--- src/rtl/gs_row_feeder.sv ---
// Row sequencer for a Gauss-Seidel core: holds the coefficient rows and the
// solution vector, issues one row per request, and streams the result back out.
module gs_row_feeder #(
  parameter int N_ROW = 8,
  parameter int TMO   = 1024
) (
  input  logic         i_clk,
  input  logic         i_rst_n,
  input  logic         i_load_valid,
  input  logic [2:0]   i_load_row,
  input  logic [55:0]  i_load_a,
  input  logic [7:0]   i_load_b,
  input  logic [31:0]  i_load_adown,
  input  logic         i_start,
  input  logic [7:0]   i_iter,
  output logic         o_core_reset,
  output logic         o_core_valid,
  output logic [55:0]  o_a,
  output logic [7:0]   o_b,
  output logic [31:0]  o_a_down,
  output logic [223:0] o_x,
  input  logic         i_core_valid,
  input  logic [31:0]  i_x_next,
  output logic         o_busy,
  output logic         o_done,
  output logic         o_err,
  output logic         o_x_valid,
  output logic [2:0]   o_x_idx,
  output logic [31:0]  o_x_data
);

  // state | meaning
  // IDLE  | accepts row loads and start
  // CLR   | one-cycle clear pulse to the core
  // ISSUE | one-cycle request pulse, operands presented
  // WAIT  | waiting for core result, timeout down-counter running
  // OUT   | streaming x[0..7], then one-cycle done
  typedef enum logic [2:0] {IDLE, CLR, ISSUE, WAIT, OUT} state_t;

  localparam int TW = $clog2(TMO + 1);

  state_t        state;
  logic [55:0]   st_a  [N_ROW];
  logic [7:0]    st_b  [N_ROW];
  logic [31:0]   st_ad [N_ROW];
  logic [31:0]   x     [N_ROW];
  logic [2:0]    row;
  logic [7:0]    sweep;
  logic [7:0]    iter;
  logic [TW-1:0] tmo_cnt;

  assign o_a      = st_a[row];
  assign o_b      = st_b[row];
  assign o_a_down = st_ad[row];
  assign o_x_data = o_x_valid ? x[o_x_idx] : '0;

  // Field k carries the k-th x index that skips the current row.
  always_comb begin
    logic [2:0] j;
    j   = '0;
    o_x = '0;
    for (int k = 0; k < 7; k++) begin
      j = (3'(k) < row) ? 3'(k) : 3'(k + 1);
      o_x[32*k +: 32] = x[j];
    end
  end

  always_ff @(posedge i_clk or negedge i_rst_n) begin
    if (!i_rst_n) begin
      state        <= IDLE;
      row          <= '0;
      sweep        <= '0;
      iter         <= '0;
      tmo_cnt      <= '0;
      o_core_reset <= 1'b0;
      o_core_valid <= 1'b0;
      o_busy       <= 1'b0;
      o_done       <= 1'b0;
      o_err        <= 1'b0;
      o_x_valid    <= 1'b0;
      o_x_idx      <= '0;
      for (int i = 0; i < N_ROW; i++) begin
        st_a[i]  <= '0;
        st_b[i]  <= '0;
        st_ad[i] <= '0;
        x[i]     <= '0;
      end
    end else begin
      o_core_reset <= 1'b0;
      o_core_valid <= 1'b0;
      o_done       <= 1'b0;
      case (state)
        IDLE: begin
          if (i_load_valid) begin
            st_a[i_load_row]  <= i_load_a;
            st_b[i_load_row]  <= i_load_b;
            st_ad[i_load_row] <= i_load_adown;
          end
          if (i_start) begin
            for (int i = 0; i < N_ROW; i++) x[i] <= '0;
            iter   <= i_iter;
            row    <= '0;
            sweep  <= '0;
            o_err  <= 1'b0;
            o_busy <= 1'b1;
            if (i_iter != 8'd0) begin
              state        <= CLR;
              o_core_reset <= 1'b1;
            end else begin
              state     <= OUT;
              o_x_valid <= 1'b1;
              o_x_idx   <= '0;
            end
          end
        end
        CLR: begin
          state        <= ISSUE;
          o_core_valid <= 1'b1;
        end
        ISSUE: begin
          state   <= WAIT;
          tmo_cnt <= TW'(TMO - 1);
        end
        WAIT: begin
          // A result arriving on the terminal-count cycle takes priority.
          if (i_core_valid) begin
            x[row] <= i_x_next;
            if (row == 3'd7) begin
              row   <= '0;
              sweep <= sweep + 8'd1;
              if (sweep + 8'd1 == iter) begin
                state     <= OUT;
                o_x_valid <= 1'b1;
                o_x_idx   <= '0;
              end else begin
                state        <= CLR;
                o_core_reset <= 1'b1;
              end
            end else begin
              row          <= row + 3'd1;
              state        <= CLR;
              o_core_reset <= 1'b1;
            end
          end else if (tmo_cnt == TW'(1)) begin
            o_err  <= 1'b1;
            o_busy <= 1'b0;
            state  <= IDLE;
          end else begin
            tmo_cnt <= tmo_cnt - TW'(1);
          end
        end
        OUT: begin
          if (o_x_idx == 3'd7) begin
            o_x_valid <= 1'b0;
            o_x_idx   <= '0;
            o_done    <= 1'b1;
            o_busy    <= 1'b0;
            state     <= IDLE;
          end else begin
            o_x_idx <= o_x_idx + 3'd1;
          end
        end
        default: state <= IDLE;
      endcase
    end
  end

endmodule

--- config.mk ---
export PLATFORM = asap7
export DESIGN_NAME = gs_row_feeder
export DESIGN_NICKNAME = d
export VERILOG_FILES = /design/src/rtl/gs_row_feeder.sv
export SDC_FILE = /design/constraint.sdc
export NUM_CORES = 2
export LEC_CHECK = 0
export BUFFER_PORTS_ARGS = -buffer_cell BUFx2_ASAP7_75t_R
export CAP_MARGIN = 20
export CORE_UTILIZATION = 45
export CORNER = BC
export DETAILED_ROUTE_END_ITERATION = 16
export SYNTH_ARGS = -nofsm -noshare
export SYNTH_HDL_FRONTEND = slang
export SYNTH_SLANG_ARGS = --single-unit
--- constraint.sdc ---
# times in ps, capacitances in fF
create_clock -name i_clk -period 250 [get_ports i_clk]
set_input_delay 25 -clock i_clk [delete_from_list [all_inputs] [get_ports i_clk]]
set_output_delay 25 -clock i_clk [all_outputs]
set_load 2 [all_outputs]
==> Word level (Yosys, flattened, before mapping) <==
Cells that the tools add are included.
{ "word_totals": {"inputBits": 144, "ff_bits": 1066} }
{ "op_classes": {"n_eq_ne": 18, "order_cmp": 19, "reduce_logical": 17, "mux": 106, "n_bitwise": 10, "add_sub_neg": 4} }
{ "op_table": {"columns": ["cell", "count"], "rows": [
  ["32-bit binary-select mux with 3-bit select", 9],
  ["32-bit two-way mux", 21],
  ["256-bit bitwise mux", 2],
  ["256-bit two-way mux", 2],
  ["256-bit case mux with 2 select lines", 1],
  ["448-bit bitwise mux", 1],
  ["32-bit demux with 3-bit select", 2],
  ["56-bit binary-select mux with 3-bit select", 1],
  ["56-bit demux with 3-bit select", 1],
  ["56-bit two-way mux", 3],
  ["64-bit bitwise mux", 1],
  ["3-bit two-way mux", 17],
  ["8-bit two-way mux", 6],
  ["4-bit >= comparator, second input constant", 10],
  ["3-bit NOT with 4-bit output", 7],
  ["8-bit binary-select mux with 3-bit select", 1],
  ["8-bit demux with 3-bit select", 1],
  ["1-bit two-way mux", 24],
  ["11-bit two-way mux", 2],
  ["11-bit case mux with 2 select lines", 1],
  ["2-bit inequality test, second input constant", 9],
  ["8-bit case mux with 2 select lines", 1],
  ["3-bit case mux with 5 select lines", 1],
  ["11-bit by 1-bit == test with 1-bit output, second input constant", 1],
  ["other kinds (30)", 49]
]} }

==> Depth between registers and ports, before layout <==
{ "depth": {"word_depth": 8, "ltp_mapped": 9, "mapped_depth_nobuf": 6} }

==> Worst setup path before layout <==
OpenSTA, ideal clock, no wires.
{ "synth_timing": {"path_kind": "reg2reg", "startpoint": "register sweep[4]", "endpoint": "register o_x_idx[1]", "synth_period_minus_slack_ps": 229.5, "path_buffers": 1, "setup_time_ps": 15.3, "t_arrival_ps": 214.2, "setup_slack_ps": 20.5, "stages_incl_launch_ff": 8, "cell_sequence": "DFFASRHQNx1 OR5x1 BUFx6f OA21x2 OA211x2 OA211x2 AO32x2 AOI22x1"} }
{ "synth_between": {"elab_chain_len": 4} }
{ "synth_rtl": {"columns": ["element", "line_no", "source"], "rows": [
  ["start: declaration", "48", "logic [7:0] sweep;"],
  ["start signal: assignment", "130", "sweep <= sweep + 8'd1;"],
  ["8-bit by 1-bit adder with 8-bit output", "131", "if (sweep + 8'd1 == iter) begin"],
  ["8-bit == test", "131", null],
  ["2-bit inequality test (no line)", null, null],
  ["6-bit AND reduction (no line)", null, null],
  ["end signal: assignment", "160", "o_x_idx <= o_x_idx + 3'd1;"],
  ["end: declaration", "28", "output logic [2:0] o_x_idx,"]
]} }
Every way passes these cells.
A chain may end at the register's enable or synchronous reset.

==> Final worst setup path <==
{ "layout_timing": {"startpoint": "register row[1]", "endpoint": "output port o_a_down[14]"} }
{ "layout_between": {"elab_chain_len": 4} }
{ "layout_rtl": {"columns": ["element", "line_no", "source"], "rows": [
  ["start: declaration", "47", "logic [2:0] row;"],
  ["start signal: assignment", "140", "row <= row + 3'd1;"],
  ["3-bit NOT with 4-bit output (implied by the code)", "54", "assign o_a_down = st_ad[row];"],
  ["32-bit binary-select mux with 3-bit select", "54", null],
  ["32-bit two-way mux (implied by the code) (2 in a row)", "54", null],
  ["end: declaration", "20", "output logic [31:0] o_a_down,"]
]} }
Every way passes these cells. The select of a mux whose other input is x is not followed.

==> run_results.csv <==
group,metric,value,unit
synth,synthTopCellsByCount,"DFFASRHQNx1 (1066), AO21x1 (979), NOR2x1 (809), BUFx2 (476), OA21x2 (412)",
global_route,grt_first_pass_wirelength,33.1,mm
outcome,status,"complete, but fails checks",
layout,final_nets,7934,
place,dpl.hpwl,14.9,mm
synth,ys_types,34,
floorplanning,die_area,1970,sq um
layout,layout.cells.non_filler,8227,
synth,synth_most_common_cell,"DFFASRHQNx1",
global_route,grt_overflow,0,
detailed_routing,vias_per_cell,7.82,
sta,finalHoldViolations,0,
detailed_routing,routed_wl,22.9,mm
detailed_routing,ant_nets,0,
layout,n_antenna_cell,0,
setup_path,setup.worst_path.class,"reg -> out",
place,port_buffers,504,
place,gp_congestion,0.584,
setup_path,cp_max_fo,21,
detailed_routing,drt_iter0_markers,1610,
sta,rsz0062_at_grt,"true",
synth,synth_top_area_share,50.0,%
hold_path,hold_class,"in -> reg",
sta,fin_skew,11.3,ps
detailed_routing,wl_per_cell,2.78,um
detailed_routing,drc,0,
setup_path,crit_path_start_kind,"flip-flop",
floorplanning,num_io_pins,505,
global_route,grt_max_degree,89,
sta,setup_viol,467,
floorplanning,coreArea,1780,sq um
synth,synth_area_leaders,"DFFASRHQNx1 (50%), AO21x1 (11%), NOR2x1 (8.8%)",
sta,fmax,2.99,GHz
place,dp.cells,7306,
power_and_ir_drop,peakVddDrop,12.6,mV
power_and_ir_drop,power_density,38000,nW/um^2
outcome,violations,"negative setup slack",
sta,period_minus_slack,335,ps
clocking,cts_tree,"done",
layout,syn2layout_area_growth,25.6,%
detailed_routing,vias,64400,
place,dp_slack,-3.88,ps
sta,finalSetupTns,-22237,ps
synth,ys_seq_elements,1066,
floorplanning,dieWidth,44.4,um
clocking,htree_levels,2,
global_route,grt_util_all_layers,13.2,%
power_and_ir_drop,p_leak,562,nW
synth,yosysTopAreaCell,"DFFASRHQNx1",
setup_path,crit_required,225,ps
sta,fin_crit_sh,134,%
synth,yosys_warnings,1,
layout,drive_gt1_share,36.2,%
floorplanning,die_height,44.4,um
global_route,grt_pass1_vias,55400,
synth,synth_flop_cell,"DFFASRHQNx1",
clocking,cts_max_path_buffers,3,
synth,syn_inst,5509,
setup_path,cp.arrival,310,ps
synth,syn-cell-area,808,sq um
flow_run,max-cap-violations,0,
floorplanning,start_util,45.3,%
clocking,clkTransAtPathRegs,19,ps
clocking,cts-root-buf,"BUFx8",
clocking,clkSinkCount,1066,
sta,worst_pin_slew,176,ps
clocking,worstSkewPairLatency,89,ps
sta,finalWorstSetupSlack,-84.8,ps
clocking,cts_buffers,57,
synth,synth.avg_cell_area,0.147,sq um
synth,ys_seq_area_share,50.0,%
detailed_routing,drtPass1Iterations,4,
sta,finalMaxSlewViolations,0,
sta,relSlewSlack,44.9,%
floorplanning,rows,156,
setup_path,worstSetupEndpointType,"output pin",
synth,ys_async_sr_fraction,100,%
[flip-flops by register name, summed over array words and instances (netlist names)]
register	flops
st_a	448
st_ad	256
x	256
st_b	64
tmo_cnt	11
iter	8
sweep	8
o_x_idx	3
row	3
state	3
o_busy	1
o_core_reset	1
o_core_valid	1
o_done	1
o_err	1
o_x_valid	1
[worst paths after layout]
kind                                          end  slack (ps)  cells after the start                   start
min in group asynchronous    st_a[46]$_DFFE_PN0P_          14                      6                 i_rst_n
hold reg to reg            st_ad[169]$_DFFE_PN0P_          48                      2  st_ad[169]$_DFFE_PN0P_
setup reg to reg               x[106]$_DFFE_PN0P_         -23                      6    state[1]$_DFFE_PN0P_
hold / removal              st_a[411]$_DFFE_PN0P_           8                      6            i_load_a[19]
setup / recovery                     o_a_down[14]         -85                      8      row[1]$_DFFE_PN0P_
max in group asynchronous      x[204]$_DFFE_PN0P_          97                      8                 i_rst_n
[layout by cell type (no fill, tap or decap), drive strengths merged, types with 3 or more instances in the layout]
cell,netlist,routed
AND2,206,206
AND3,91,91
AND4,9,9
AO21,980,980
AO32,229,229
AOI21,86,86
AOI22,3,3
BUF,485,1729
DFFASRHQN,1066,1066
INV,265,281
NAND2,355,355
NOR2,809,809
NOR3,3,3
OA21,412,412
OA211,211,211
OA22,77,77
OA222,57,57
OAI21,14,14
OAI22,5,5
OR2,41,41
OR3,78,78
OR4,4,4
TIEHI,1,1066
XNOR2,10,10
XOR2,7,7
[worst max-delay path, cell delays in order, from the launching register on]
cell and delay, ps:
DFFASRHQNx1 46, BUFx6f 20, BUFx3 22, AND2x2 27, AO21x1 16, OA22x2 18, OA211x2 26, NOR2x1 10
BUFx2 16
[metrics by stage]
| stage | total power, W | util, % | hold slack [ps] | area (sq um) |
|---|---|---|---|---|
| floorplan | 0.0265 | - | 8.10 | 855 |
| global placement | 0.0311 | 50.9 | 29.2 | 907 |
| detailed placement | 0.0312 | 50.9 | 29.4 | 907 |
| CTS | 0.0374 | 55.8 | 0.0893 | 995 |
| global route | 0.0397 | 56.9 | 3.08 | 1010 |
| finish | 0.0385 | 56.9 | 7.85 | 1010 |
[power breakdown]
part | leakage (nW) | internal [W] | total [W] | switching (W)
combinational | 415 | 0.0117 | 0.0214 | 0.00971
sequential | 123 | 0.00997 | 0.0120 | 0.00207
clock | 24.3 | 0.00270 | 0.00507 | 0.00238
[repair_timing]
action | CTS | global route
cloned | 16 | 34
endpoints found under the setup margin | 364 | 728
hold buffers | 710 | 1
resized for setup | 165 | 327
pin swaps | 28 | 111
setup buffers | 24 | 32
hold endpoints to repair | 1674 | 1
[layer usage]
metal | part of all wire, % | track usage [%] | up-vias | wire, um
M1 | - | - | 22500 | -
M2 | 37 | 33.6 | 36900 | 8480
M3 | 49 | 26.6 | 4641 | 11100
M4 | 12 | 2.96 | 353 | 2820
M5 | 1.9 | 1.73 | 2 | 445
M6 | 0.013 | 0 | 0 | 3
M7 | 0 | 0 | - | 0
[final cells by class]
cell class                      instances  area [sq um]
Inverter                              265          11.8
Timing Repair inverter                  2         0.262
Multi-Input combinational cell       3692           362
Timing Repair Buffer                 1640           153
Clock buffer                           89          23.4
Clock inverter                         16          2.00
Sequential cell                      1066           404
Tap cell                              391          11.4
Tie cell                             1066          46.6
Fill cell                            9341           769
[cells by family (layout without fill, tap and decap cells)]
logic type             Yosys count  in the layout  share of synthesized area [%]
other                            1           1066                        0.00541
AND/OR/NAND/NOR               1600           1600                           17.4
buffers and inverters          750           2012                           5.85
AO/OA/AOI/OAI                 2075           2075                           26.4
XOR/XNOR                        17             17                          0.339
flip-flops                    1066           1066                           50.0
Note: power is estimated with default switching activity, not from simulation.
